File: config.mk
export PLATFORM = asap7
export DESIGN_NAME = bus_addr_encoder
export DESIGN_NICKNAME = d
export VERILOG_FILES = /design/src/rtl/bus_addr_encoder.sv
export SDC_FILE = /design/constraint.sdc
export NUM_CORES = 1
export LEC_CHECK = 0
export ABC_AREA = 1
export BUFFER_PORTS_ARGS = -buffer_cell BUFx2_ASAP7_75t_R
export CAP_MARGIN = 20
export CORE_ASPECT_RATIO = 0.8
export CORE_MARGIN = 2.5
export CORE_UTILIZATION = 56
export CORNER = TC
export CTS_CLUSTER_DIAMETER = 8
export DETAILED_ROUTE_END_ITERATION = 12
export GPL_TIMING_DRIVEN = 1
export MAX_ROUTING_LAYER = M5
export PLACE_DENSITY = 0.81
export RECOVER_POWER = 100
export SLEW_MARGIN = 0
export SYNTH_ARGS = -nofsm -noshare
export SYNTH_HDL_FRONTEND = slang
export SYNTH_SLANG_ARGS = --single-unit
File: constraint.sdc
# times in ps, capacitances in fF
create_clock -name clk -period 800 [get_ports clk]
set_input_delay 120 -clock clk [delete_from_list [all_inputs] [get_ports clk]]
set_output_delay 120 -clock clk [all_outputs]
set_load 2 [all_outputs]
File: src/rtl/bus_addr_encoder.sv
// bus_addr_encoder: collects request pulses into sticky pending bits and serves them
// one at a time as a binary address with a valid/ready handshake. Requests that hit an
// already-pending slot are counted in a saturating drop counter.
// Optional build macro: BUS_ENC_ROUND_ROBIN_EN selects round-robin arbitration instead of
// fixed lowest-index-first priority.
module bus_addr_encoder #(
  parameter int N_REQ  = 8,
  parameter int ADDR_W = 4,
  parameter int CNT_W  = 8
) (
  input  logic              clk,
  input  logic              rst,
  input  logic [N_REQ-1:0]  req_i,
  output logic [ADDR_W-1:0] addr_o,
  output logic              valid_o,
  input  logic              ready_i,
  output logic [N_REQ-1:0]  pending_o,
  output logic [CNT_W-1:0]  drop_cnt_o
);

  localparam int SUM_W = CNT_W + ADDR_W + 1;

  typedef enum logic [0:0] {
    IDLE  = 1'b0,
    OFFER = 1'b1
  } state_t;

  state_t              state_q, state_d;
  logic [N_REQ-1:0]    pend_q, pend_d;
  logic [ADDR_W-1:0]   addr_q, addr_d;
  logic                valid_q, valid_d;
  logic [CNT_W-1:0]    drop_q, drop_d;

  logic                accept;
  logic [N_REQ-1:0]    clr;
  logic [N_REQ-1:0]    rem;
  logic [ADDR_W:0]     n_drop;

  // Number of set bits in a request vector; N_REQ <= 2**(ADDR_W-1) so ADDR_W+1 bits suffice.
  function automatic logic [ADDR_W:0] popcount(input logic [N_REQ-1:0] v);
    logic [ADDR_W:0] cnt;
    cnt = '0;
    for (int i = 0; i < N_REQ; i++) begin
      cnt = cnt + {{ADDR_W{1'b0}}, v[i]};
    end
    return cnt;
  endfunction

  // Saturating add of the drop increment; the counter sticks at all-ones.
  function automatic logic [CNT_W-1:0] sat_add(input logic [CNT_W-1:0] a,
                                               input logic [ADDR_W:0]  b);
    logic [SUM_W-1:0] s;
    s = SUM_W'(a) + SUM_W'(b);
    if (s > SUM_W'({CNT_W{1'b1}})) begin
      return {CNT_W{1'b1}};
    end
    return s[CNT_W-1:0];
  endfunction

`ifdef BUS_ENC_ROUND_ROBIN_EN
  logic [ADDR_W-1:0] rr_q, rr_d;

  // Round-robin pick: first set bit at or after start, wrapping N_REQ-1 -> 0.
  function automatic logic [ADDR_W-1:0] sel(input logic [N_REQ-1:0]  v,
                                            input logic [ADDR_W-1:0] start);
    logic [ADDR_W-1:0] r;
    int                idx;
    r = '0;
    for (int k = N_REQ - 1; k >= 0; k--) begin
      idx = (int'(start) + k) % N_REQ;
      if (v[idx]) r = ADDR_W'(idx);
    end
    return r;
  endfunction
`else
  // Fixed priority pick: lowest set index wins.
  function automatic logic [ADDR_W-1:0] sel(input logic [N_REQ-1:0] v);
    logic [ADDR_W-1:0] r;
    r = '0;
    for (int i = N_REQ - 1; i >= 0; i--) begin
      if (v[i]) r = ADDR_W'(i);
    end
    return r;
  endfunction
`endif

  // Handshake, pending-bit update and drop counting.
  always_comb begin
    accept = valid_q & ready_i;
    clr    = accept ? (N_REQ'(1) << addr_q) : '0;
    pend_d = (pend_q & ~clr) | req_i;
    rem    = pend_d & ~clr;
    n_drop = popcount(req_i & pend_q & ~clr);
    drop_d = sat_add(drop_q, n_drop);
  end

  // Next-state and address/valid selection; a new address is chosen only when loading.
  always_comb begin
    state_d = state_q;
    addr_d  = addr_q;
    valid_d = valid_q;
`ifdef BUS_ENC_ROUND_ROBIN_EN
    rr_d    = rr_q;
    if (accept) begin
      rr_d = (addr_q == ADDR_W'(N_REQ - 1)) ? '0 : addr_q + 1'b1;
    end
`endif
    case (state_q)
      IDLE: begin
        valid_d = 1'b0;
        if (pend_q != '0) begin
`ifdef BUS_ENC_ROUND_ROBIN_EN
          addr_d = sel(pend_q, rr_q);
`else
          addr_d = sel(pend_q);
`endif
          valid_d = 1'b1;
          state_d = OFFER;
        end
      end
      OFFER: begin
        if (accept) begin
          if (rem != '0) begin
`ifdef BUS_ENC_ROUND_ROBIN_EN
            addr_d = sel(rem, rr_d);
`else
            addr_d = sel(rem);
`endif
            valid_d = 1'b1;
          end else begin
            valid_d = 1'b0;
            state_d = IDLE;
          end
        end
      end
      default: begin
        state_d = IDLE;
        valid_d = 1'b0;
      end
    endcase
  end

  // State registers; reset wins over any handshake in the same cycle.
  always_ff @(posedge clk) begin
    if (rst) begin
      state_q <= IDLE;
      pend_q  <= '0;
      addr_q  <= '0;
      valid_q <= 1'b0;
      drop_q  <= '0;
    end else begin
      state_q <= state_d;
      pend_q  <= pend_d;
      addr_q  <= addr_d;
      valid_q <= valid_d;
      drop_q  <= drop_d;
    end
  end

`ifdef BUS_ENC_ROUND_ROBIN_EN
  // Round-robin search pointer.
  always_ff @(posedge clk) begin
    if (rst) begin
      rr_q <= '0;
    end else begin
      rr_q <= rr_d;
    end
  end
`endif

  assign addr_o     = addr_q;
  assign valid_o    = valid_q;
  assign pending_o  = pend_q;
  assign drop_cnt_o = drop_q;

endmodule

==> impl_metrics.csv, run 1 <==
group,metric,value,unit
timing,max_slew_margin,72.79,%
power_and_ir_drop,leakagePower,21.25,nW
routing,drt-total-wl,497,um
timing,drv_slew,0,
timing,setup_violations,0,
worst_setup_path,crit_chain,"BUFx2 -> NAND3x1 -> NOR2x1 -> OR3x1 -> FAx1 -> FAx1 -> INVx1 -> FAx1 -> FAx1 -> INVx1 -> FAx1 -> NAND3x1 -> AO21x1 -> AOI21x1",
timing,hold_violations,0,
worst_setup_path,slowest_stage,"FAx1",
routing,drc,0,
global_route,grt_use_total,6.150,%
placed_design,post-place-cells,268,
worst_setup_path,max_stage_delay,88,ps
timing,setup_tns,0,ps
finish,syn_to_final_growth,12.99,%
cts,cts_resized,0,
run_status,status,"complete, no violations",
finish,insertedDiodeCount,0,
synth,postSynthAreaPerCell,0.1173,um2
cts,clk_latency,47,ps
cts,cts_sinks,21,
die,coreArea,38.78,um2
finish,drive_above_1_share,30.17,%
hold_path,hp-start,"drop_cnt_o[7]",
routing,via_per_inst,6.313,
worst_setup_path,rr_worst_depth,14,
synth,yosys_warnings,1,
worst_setup_path,cp.arrival,693,ps
hold_path,min_path_cells,1,
synth,synthCells,202,
routing,first_iter_violations,63,
timing,max_freq,1.514,GHz
cts,cts_setup_buffers,0,
timing,rsz0062_at_grt,"no",
cts,clockBufferDepth,2,
timing,fin_crit,660.7,ps
worst_setup_path,crit_top_cell,"FAx1",
hold_path,min_to,"drop_cnt_o[7]",
cts,cts_tree,"done",
synth,syn-num-nets,218,
global_route,grt_max_degree,15,
cts,htreeDepth,1,
cts,clkSlewWorstSetupHoldPaths,35,ps
synth,ys_types,28,
synth,ys_seq_area_share,25.85,%
worst_setup_path,cp-start-kind,"primary input",
die,io_pins,32,
timing,fin_skew,3.675,ps
routing,ant_nets,0,
job,cap_violations,0,
synth,netlist_area,23.69,um2
worst_setup_path,r2r_end,"drop_cnt_o[1]",
synth,ys.flop_type,"DFFHQNx1",
worst_setup_path,regToRegSetupSlack,148,ps
cts,cts_buffers,3,
cts,clockRootBuffer,"BUFx2",
worst_setup_path,cp_max_fo,8,
timing,holdWs,61.42,ps
power_and_ir_drop,finalPower,0.0001059,W
placed_design,gp_congestion,0.6339,
worst_setup_path,rr_startpoint,"valid_o",
worst_setup_path,required,832,ps
die,start_util,61.09,%
finish,fill_cells,230,
power_and_ir_drop,ir_drop,0.001168,V
power_and_ir_drop,p_per_area,3955,nW/um2
synth,synth-seq-cells,21,
die,die_h,10.82,um
finish,stdcell_count,272,
global_route,grt_pass1_vias,1545,
cts,holdBufCountCts,0,
finish,layout.nets,249,
routing,first_pass_iters,2,
global_route,gr-total-overflow,0,
die,fp-row-count,20,
worst_setup_path,crit_path_end_kind,"flip-flop",
routing,dr_total_vias,1717,
die,die_x,12.27,um
die,die_area,132.8,um2
hold_path,hold_path.class,"flip-flop to flip-flop",
synth,async_flop_share,0,%
global_route,grt_pass1_wl,790,um
placed_design,io_buffers,30,
placed_design,hpwl,437.4,um
routing,wl_per_cell,1.827,um
timing,post-route-period-util,82.59,%
worst_setup_path,path_class,"primary input to flip-flop",
timing,tightest_slew,87.07,ps
critical path: cells and delay by family:
kind | cells | cell delay, ps
simple gates | 4 | 136
compound gates | 2 | 70
buf+inv | 3 | 69
fa+ha+maj | 5 | 294
state kept, by name, summed over array words and instances, names as in the netlist:
| register | flops |
|---|---|
| valid_o | 1 |
| state_q | 1 |
| drop_cnt_o | 8 |
| pending_o | 8 |
| addr_o | 3 |
cell type report:
class                      count  area (um2)  share of cell area [%]
inverter                      46       2.143                   8.007
clock buffer                   4      0.4228                   1.580
timing repair buffer          30       2.187                   8.170
tie                            1     0.04374                  0.1634
multi-input combinational    130       14.68                   54.85
tap                           40       1.166                   4.357
sequential                    21       6.124                   22.88
placed cells by master, fill, tap and decap left out:
cell      count
BUFx10        1
AND3x1        3
INVx3         1
DFFHQNx1     21
NAND3x2       1
AND2x2        7
XOR2x2        6
OAI22x1       8
XNOR2x2       1
OR3x1         3
AO21x1       13
NAND3x1       6
NAND2x1      20
INVx2         3
AOI21x1      17
INVx1        41
FAx1          5
BUFx2        33
AND2x4        1
OR2x2         2
INVx5         1
OA21x2       10
NOR2x1       18
OAI21x1       5
AOI211x1      1
NAND2x2       1
NOR2x2        2
TIELOx1       1
per-stage QoR:
stage | utilization [%] | instance area [um2] | setup WS (ps)
finish | 69.02 | 26.77 | 139.3
global route | 69.02 | 26.77 | 107.6
CTS | 70.04 | 27.16 | 152.1
detailed placement | 68.95 | 26.74 | 100.4
global placement | 68.95 | 26.74 | 112.2
floorplan | - | 23.69 | 163.7
cell families (layout without fill, tap and decap cells):
| family | count (synthesis) | after routing | synth area share (%) |
|---|---|---|---|
| AND/OR/NAND/NOR | 64 | 64 | 28.68 |
| AO/OA/AOI/OAI | 54 | 54 | 25.60 |
| buffers and inverters | 50 | 80 | 10.65 |
| flip-flops | 21 | 21 | 25.85 |
| XOR/XNOR | 7 | 7 | 4.738 |
| adder cells (fa/ha/maj) | 5 | 5 | 4.308 |
| other | 1 | 1 | 0.1846 |
cell usage after synthesis (2+ instances only):
cell / instances / area [um2]
OA21x2: 10 / 1.021
INVx1: 38 / 1.662
NAND3x2: 3 / 0.8748
OAI22x1: 8 / 1.166
INVx3: 3 / 0.2187
NOR2x2: 3 / 0.4374
OAI21x1: 5 / 0.5832
FAx1: 5 / 1.021
NAND2x1: 20 / 1.750
AND2x2: 7 / 0.6124
BUFx2: 3 / 0.2187
OR3x1: 3 / 0.2624
NOR2x1: 17 / 1.487
AOI21x1: 17 / 1.983
NAND3x1: 4 / 0.6415
INVx2: 4 / 0.2333
XOR2x2: 6 / 0.9623
OR2x2: 2 / 0.1750
DFFHQNx1: 21 / 6.124
AO21x1: 13 / 1.137
AND3x1: 3 / 0.2624
routing by layer:
metal / global-route usage [%] / routed length (um)
M2: 12.11 / 218
M3: 7.025 / 180
M4: 3.336 / 89
M5: 0.6975 / 9
M6: - / 0
M7: - / 0
report_power, final:
part / internal (W) / switching (W)
registers: 0.0000357 / 0.00000332
clock network: 0.00000911 / 0.00000945
logic: 0.0000203 / 0.0000280
total: 0.0000651 / 0.0000407
worst max path at each step:
stage | startpoint | to | depth (start not counted)
after floorplan | ready_i | drop_cnt_o[0] | 14
after global placement | ready_i | drop_cnt_o[1] | 14
after detailed placement | ready_i | drop_cnt_o[1] | 14
after CTS | ready_i | drop_cnt_o[1] | 14
after global routing | ready_i | drop_cnt_o[1] | 14
final | ready_i | drop_cnt_o[1] | 14
Power figures use the tool's default switching activity.
==> run 2, diff against run 1 <==
==> constraint.sdc (replaced) <==
# times in ps, capacitances in fF
create_clock -name clk -period 650 [get_ports clk]
set_input_delay 97.5 -clock clk [delete_from_list [all_inputs] [get_ports clk]]
set_output_delay 97.5 -clock clk [all_outputs]
set_load 2 [all_outputs]
==> run 2 against run 1 <==
- final cell count rose by 1.1%
- clock power rose by 27%
- via count fell by 0.47%
- core utilization rose by 0.90 points
- sequential power rose by 24%
- clock-buffer cell count did not move
- non-clock buffer count rose by 3
- worst setup slack got worse by 100 ps
- worst hold slack got worse by 1.7 ps
- power rose by 26%
- first-iteration DRC count fell by 54%
- combinational power rose by 27%
- largest cell class unchanged
==> impl_metrics.csv, run 2 (same netlist as run 1, synthesis figures left out) <==
group,metric,value,unit
timing,post-route-period-util,94.65,%
die,die_area,132.8,um2
routing,drt-total-wl,498,um
global_route,grt_pass1_vias,1598,
finish,layout.nets,252,
cts,cts_sinks,21,
finish,fill_cells,214,
finish,regArea,6.153,um2
timing,max_slew_margin,72.17,%
global_route,grt_use_total,6.150,%
worst_setup_path,cp.arrival,650,ps
global_route,gr-total-overflow,0,
die,die_h,10.82,um
placed_design,gp_congestion,0.6173,
job,cap_violations,0,
cts,clockRootBuffer,"BUFx2",
finish,multi_input_area,14.68,um2
cts,holdBufCountCts,0,
die,die_x,12.27,um
finish,final_common_cell,"INVx1",
worst_setup_path,crit_top_cell,"FAx1",
global_route,grt_max_degree,15,
cts,cts_tree,"done",
finish,most-common-layout-cells,"INVx1, BUFx2, NAND2x1, DFFHQNx1, NOR2x1",
routing,drc,0,
power_and_ir_drop,finalPower,0.0001329,W
timing,fin_crit,615.2,ps
worst_setup_path,slowest_stage,"DFFHQNx2",
power_and_ir_drop,p_per_area,4902,nW/um2
worst_setup_path,required,685,ps
worst_setup_path,crit_path_end_kind,"flip-flop",
cts,clockBufferDepth,2,
routing,first_iter_violations,29,
finish,drive_above_1_share,33.19,%
cts,cts_buffers,3,
worst_setup_path,cp-start-kind,"flip-flop",
placed_design,io_buffers,30,
worst_setup_path,path_class,"flip-flop to flip-flop",
timing,fin_skew,4.076,ps
routing,via_per_inst,6.215,
routing,ant_nets,0,
die,io_pins,32,
timing,max_freq,1.625,GHz
cts,clk_latency,49,ps
die,fp-row-count,20,
timing,setup_violations,0,
global_route,grt_pass1_wl,791,um
hold_path,hold_path.class,"flip-flop to flip-flop",
routing,first_pass_iters,2,
cts,clkSlewWorstSetupHoldPaths,38,ps
finish,insertedDiodeCount,0,
worst_setup_path,cp_max_fo,6,
run_status,status,"complete, no violations",
power_and_ir_drop,ir_drop,0.001529,V
finish,fin_util,69.92,%
worst_setup_path,crit_chain,"NAND2x1 -> NOR2x1 -> OR3x1 -> FAx1 -> FAx1 -> INVx1 -> FAx1 -> FAx1 -> INVx1 -> FAx1 -> NAND3x1 -> AO21x1 -> AOI21x1",
power_and_ir_drop,leakagePower,21.95,nW
timing,tightest_slew,89.07,ps
worst_setup_path,max_stage_delay,82,ps
worst_setup_path,crit_buf_inv,2,
timing,hold_violations,0,
routing,wl_per_cell,1.811,um
cts,htreeDepth,1,
worst_setup_path,cp_top_family,"adder cells",
die,coreArea,38.78,um2
routing,dr_total_vias,1709,
timing,rsz0062_at_grt,"no",
timing,drv_slew,0,
finish,syn_to_final_growth,14.46,%
placed_design,hpwl,432.1,um
die,start_util,61.09,%
## run 2: per-layer routing
layer  up-vias  global-route usage [%]  wire, um
M1         684                       -         -
M2         890                   11.65       209
M3         126                   6.789       178
M4           9                   4.088       100
M5           0                  0.7926        10
M6           0                       -         0
M7           -                       -         0
## run 2: final timing paths
check | from | to | slack, ps | cells past startpoint
worst min-delay path | drop_cnt_o[7] | drop_cnt_o[7] | 60 | 1
worst min register to register | drop_cnt_o[7] | drop_cnt_o[7] | 60 | 1
worst max-delay path | addr_o[0] | drop_cnt_o[3] | 35 | 13
worst max register to register | addr_o[0] | drop_cnt_o[3] | 35 | 13
## run 2: final cells by class
cell class                      instances  share of cell area [%]
Tap cell                               40                   4.301
Clock buffer                            4                   1.559
Inverter                               46                   8.172
Tie cell                                1                  0.1613
Timing Repair Buffer                   33                   8.978
Multi-Input combinational cell        130                   54.14
Sequential cell                        21                   22.69
## run 2: worst reg2reg max path, delay by kind of cell (launching register included)
kind | cells | stage delay [ps]
AND/OR/NAND/NOR | 4 | 121
flip-flops | 1 | 82
AO/OA/AOI/OAI | 2 | 69
buffers and inverters | 2 | 50
adder cells (fa/ha/maj) | 5 | 279
## run 2: timing repair
item,4_1_cts,5_1_grt
setup buffers,0,2
endpoints found under the setup margin,0,6
gates resized for setup,0,2
hold endpoints to repair,0,0
## run 2: per-stage QoR
step	setup TNS, ps	setup slack, ps	cell area, um2	hold slack (ps)	instances
after global placement	-13.51	-3.003	26.83	60.66	269
after floorplan	0	36.23	23.69	57.87	202
after detailed placement	-77.87	-13.78	26.83	61.25	269
after global routing	0	1.646	27.12	61.41	275
final	0	34.77	27.12	59.73	275
after CTS	0	8.223	27.25	60.21	273
## run 2: power breakdown
| part | internal [W] | switching [W] | total (W) | leakage (nW) |
|---|---|---|---|---|
| Clock | 0.0000112 | 0.0000125 | 0.0000237 | 0.512 |
| Sequential | 0.0000440 | 0.00000420 | 0.0000482 | 4.84 |
| Combinational | 0.0000262 | 0.0000349 | 0.0000611 | 16.6 |
| Total | 0.0000814 | 0.0000516 | 0.000133 | 22.0 |
==> run 3, diff against run 2 <==
--- a/config.mk
+++ b/config.mk
@@ -8,15 +8,18 @@
 export ABC_AREA = 1
 export BUFFER_PORTS_ARGS = -buffer_cell BUFx2_ASAP7_75t_R
 export CAP_MARGIN = 20
+export CELL_PAD_IN_SITES_DETAIL_PLACEMENT = 1
+export CELL_PAD_IN_SITES_GLOBAL_PLACEMENT = 2
 export CORE_ASPECT_RATIO = 0.8
 export CORE_MARGIN = 2.5
-export CORE_UTILIZATION = 56
+export CORE_UTILIZATION = 35
 export CORNER = TC
 export CTS_CLUSTER_DIAMETER = 8
 export DETAILED_ROUTE_END_ITERATION = 12
 export GPL_TIMING_DRIVEN = 1
+export HOLD_SLACK_MARGIN = 2.0
 export MAX_ROUTING_LAYER = M5
-export PLACE_DENSITY = 0.81
+export PLACE_DENSITY_LB_ADDON = 0.1
 export RECOVER_POWER = 100
 export SLEW_MARGIN = 0
 export SYNTH_ARGS = -nofsm -noshare
==> run 3 against run 2 <==
- worst setup slack got worse by 2.9 ps
- core utilization fell by 27 points
- global-route usage fell by 0.85 points
- worst hold slack got worse by 0.31 ps
- wire length rose by 17%
- power rose by 1.0%
- fmax fell by 0.47%
- clock skew rose by 1.3 ps
- sequential cell count did not move
- critical path type unchanged
- largest power group unchanged
==> impl_metrics.csv, run 3 (same netlist as run 1, synthesis figures left out) <==
group,metric,value,unit
hold_path,hold_path.class,"flip-flop to flip-flop",
die,die_area,175.5,um2
timing,drv_slew,0,
worst_setup_path,cp.arrival,653,ps
die,coreArea,64.06,um2
placed_design,gp_congestion,0.6202,
die,die_h,12.36,um
power_and_ir_drop,power_frac_seq,35.8,%
worst_setup_path,crit_start,"addr_o[1]",
global_route,gr-total-overflow,0,
global_route,grt_max_degree,15,
finish,regArea,6.153,um2
timing,max_slew_margin,71.65,%
cts,cts_tree,"done",
power_and_ir_drop,p_per_area,4849,nW/um2
worst_setup_path,path_class,"flip-flop to flip-flop",
cts,clockBufferDepth,2,
finish,fin_util,43.24,%
worst_setup_path,crit_path_end_kind,"flip-flop",
die,fp-row-count,26,
die,start_util,36.98,%
cts,clkSlewWorstSetupHoldPaths,42,ps
power_and_ir_drop,clkPwrFrac,18.1,%
global_route,grt_use_total,5.302,%
timing,fin_skew,5.404,ps
power_and_ir_drop,leakagePower,22.26,nW
global_route,grt_pass1_vias,1691,
finish,fill_cells,458,
timing,max_freq,1.618,GHz
power_and_ir_drop,comb_power_share,46.2,%
run_status,status,"complete, no violations",
routing,ant_nets,0,
timing,setup_violations,0,
placed_design,dpl_worst_slack,-22.25,ps
timing,finalWorstSetupSlack,31.85,ps
finish,drive_above_1_share,33.61,%
timing,holdWs,59.42,ps
finish,most-common-layout-cells,"INVx1, BUFx2, NAND2x1, DFFHQNx1, NOR2x1",
routing,dr_total_vias,1681,
finish,multi_input_area,14.68,um2
finish,syn_to_final_growth,16.93,%
routing,drc,0,
worst_setup_path,rr_startpoint,"addr_o[1]",
cts,cts_sinks,21,
power_and_ir_drop,netSwitchingPower,0.00005251,W
routing,drt-m2-wl,265,um
finish,final_common_cell,"INVx1",
cts,clk_latency,51,ps
die,io_pins,32,
routing,first_iter_violations,18,
routing,wl_m4,66,um
worst_setup_path,regToRegSetupSlack,32,ps
job,cap_violations,0,
routing,via_per_inst,5.797,
placed_design,io_buffers,30,
timing,setup_tns,0,ps
power_and_ir_drop,p_sw_share,39.09,%
cts,cts_buffers,3,
cts,htreeDepth,1,
worst_setup_path,worstSetupEndpoint,"drop_cnt_o[3]",
finish,layout.nets,255,
worst_setup_path,r2r_end,"drop_cnt_o[3]",
routing,wl_m3,236,um
timing,post-route-period-util,95.10,%
cts,holdBufCountCts,0,
worst_setup_path,cp_max_fo,6,
routing,first_pass_iters,2,
timing,fin_crit,618.2,ps
power_and_ir_drop,ir_drop,0.001111,V
worst_setup_path,rr_worst_depth,13,
die,die_x,14.20,um
global_route,grt_pass1_wl,900,um
finish,insertedDiodeCount,0,
routing,wl_per_cell,2.003,um
routing,drt-total-wl,581,um
timing,rsz0062_at_grt,"no",
power_and_ir_drop,internal_power,0.00008179,W
cts,clockRootBuffer,"BUFx2",
timing,hold_violations,0,
placed_design,hpwl,511.8,um
worst_setup_path,cp-start-kind,"flip-flop",
worst_setup_path,required,685,ps
timing,tightest_slew,90.71,ps
run 3: worst min-delay path by stage:
stage                                to          start  cells after the start  slack, ps
after floorplan           drop_cnt_o[7]  drop_cnt_o[7]                      1         58
after global placement    drop_cnt_o[7]  drop_cnt_o[7]                      1         61
after detailed placement  drop_cnt_o[7]  drop_cnt_o[7]                      1         61
after CTS                 drop_cnt_o[7]  drop_cnt_o[7]                      1         61
after global routing      drop_cnt_o[7]  drop_cnt_o[7]                      1         64
final                     drop_cnt_o[7]  drop_cnt_o[7]                      1         59
run 3: per-layer routing:
| metal | track usage (%) | vias to the layer above | share of wire [%] |
|---|---|---|---|
| M7 | - | - | 0 |
| M6 | - | 0 | 0 |
| M5 | 0.6279 | 0 | 2.1 |
| M4 | 2.629 | 15 | 11 |
| M3 | 6.979 | 54 | 41 |
| M2 | 9.715 | 922 | 46 |
| M1 | - | 690 | - |
run 3: through the flow:
stage / total power (W) / cell area, um2 / cells
CTS: 0.0001352 / 27.80 / 287
floorplan: 0.00009982 / 23.69 / 202
global placement: 0.0001108 / 27.26 / 282
detailed placement: 0.0001115 / 27.26 / 282
finish: 0.0001343 / 27.70 / 290
global route: 0.0001393 / 27.70 / 290
run 3: final cells by class:
type | instances | share of cell area [%]
sequential | 21 | 22.21
multi-input combinational | 130 | 53.00
clock buffer | 4 | 1.526
inverter | 46 | 7.895
timing repair buffer | 36 | 9.737
tap | 52 | 5.474
tie | 1 | 0.1579
run 3: repair_timing:
action / in CTS / in global routing
endpoints found under the setup margin: 6 / 6
pin swaps: 2 / 3
gates resized for setup: 2 / 0
setup buffers: 1 / 3
run 3: power by group through the flow:
stage / Sequential (W) / Combinational (W) / Clock (W)
2_1_floorplan: 0.0000492 / 0.0000506 / 0
3_3_place_gp: 0.0000499 / 0.0000609 / 0
3_5_place_dp: 0.0000500 / 0.0000615 / 0
4_1_cts: 0.0000484 / 0.0000622 / 0.0000246
5_1_grt: 0.0000485 / 0.0000653 / 0.0000255
6_report: 0.0000481 / 0.0000620 / 0.0000243
run 3: critical path: stages (launching register included):
cell and delay [ps]:
DFFHQNx2 81, NAND2x1 35, NOR2x1 23, OR3x1 35, FAx1 66, FAx1 63, INVx1 22, FAx1 70
FAx1 38, INVx1 29, FAx1 42, NAND3x1 26, AO21x1 49, AOI21x1 20
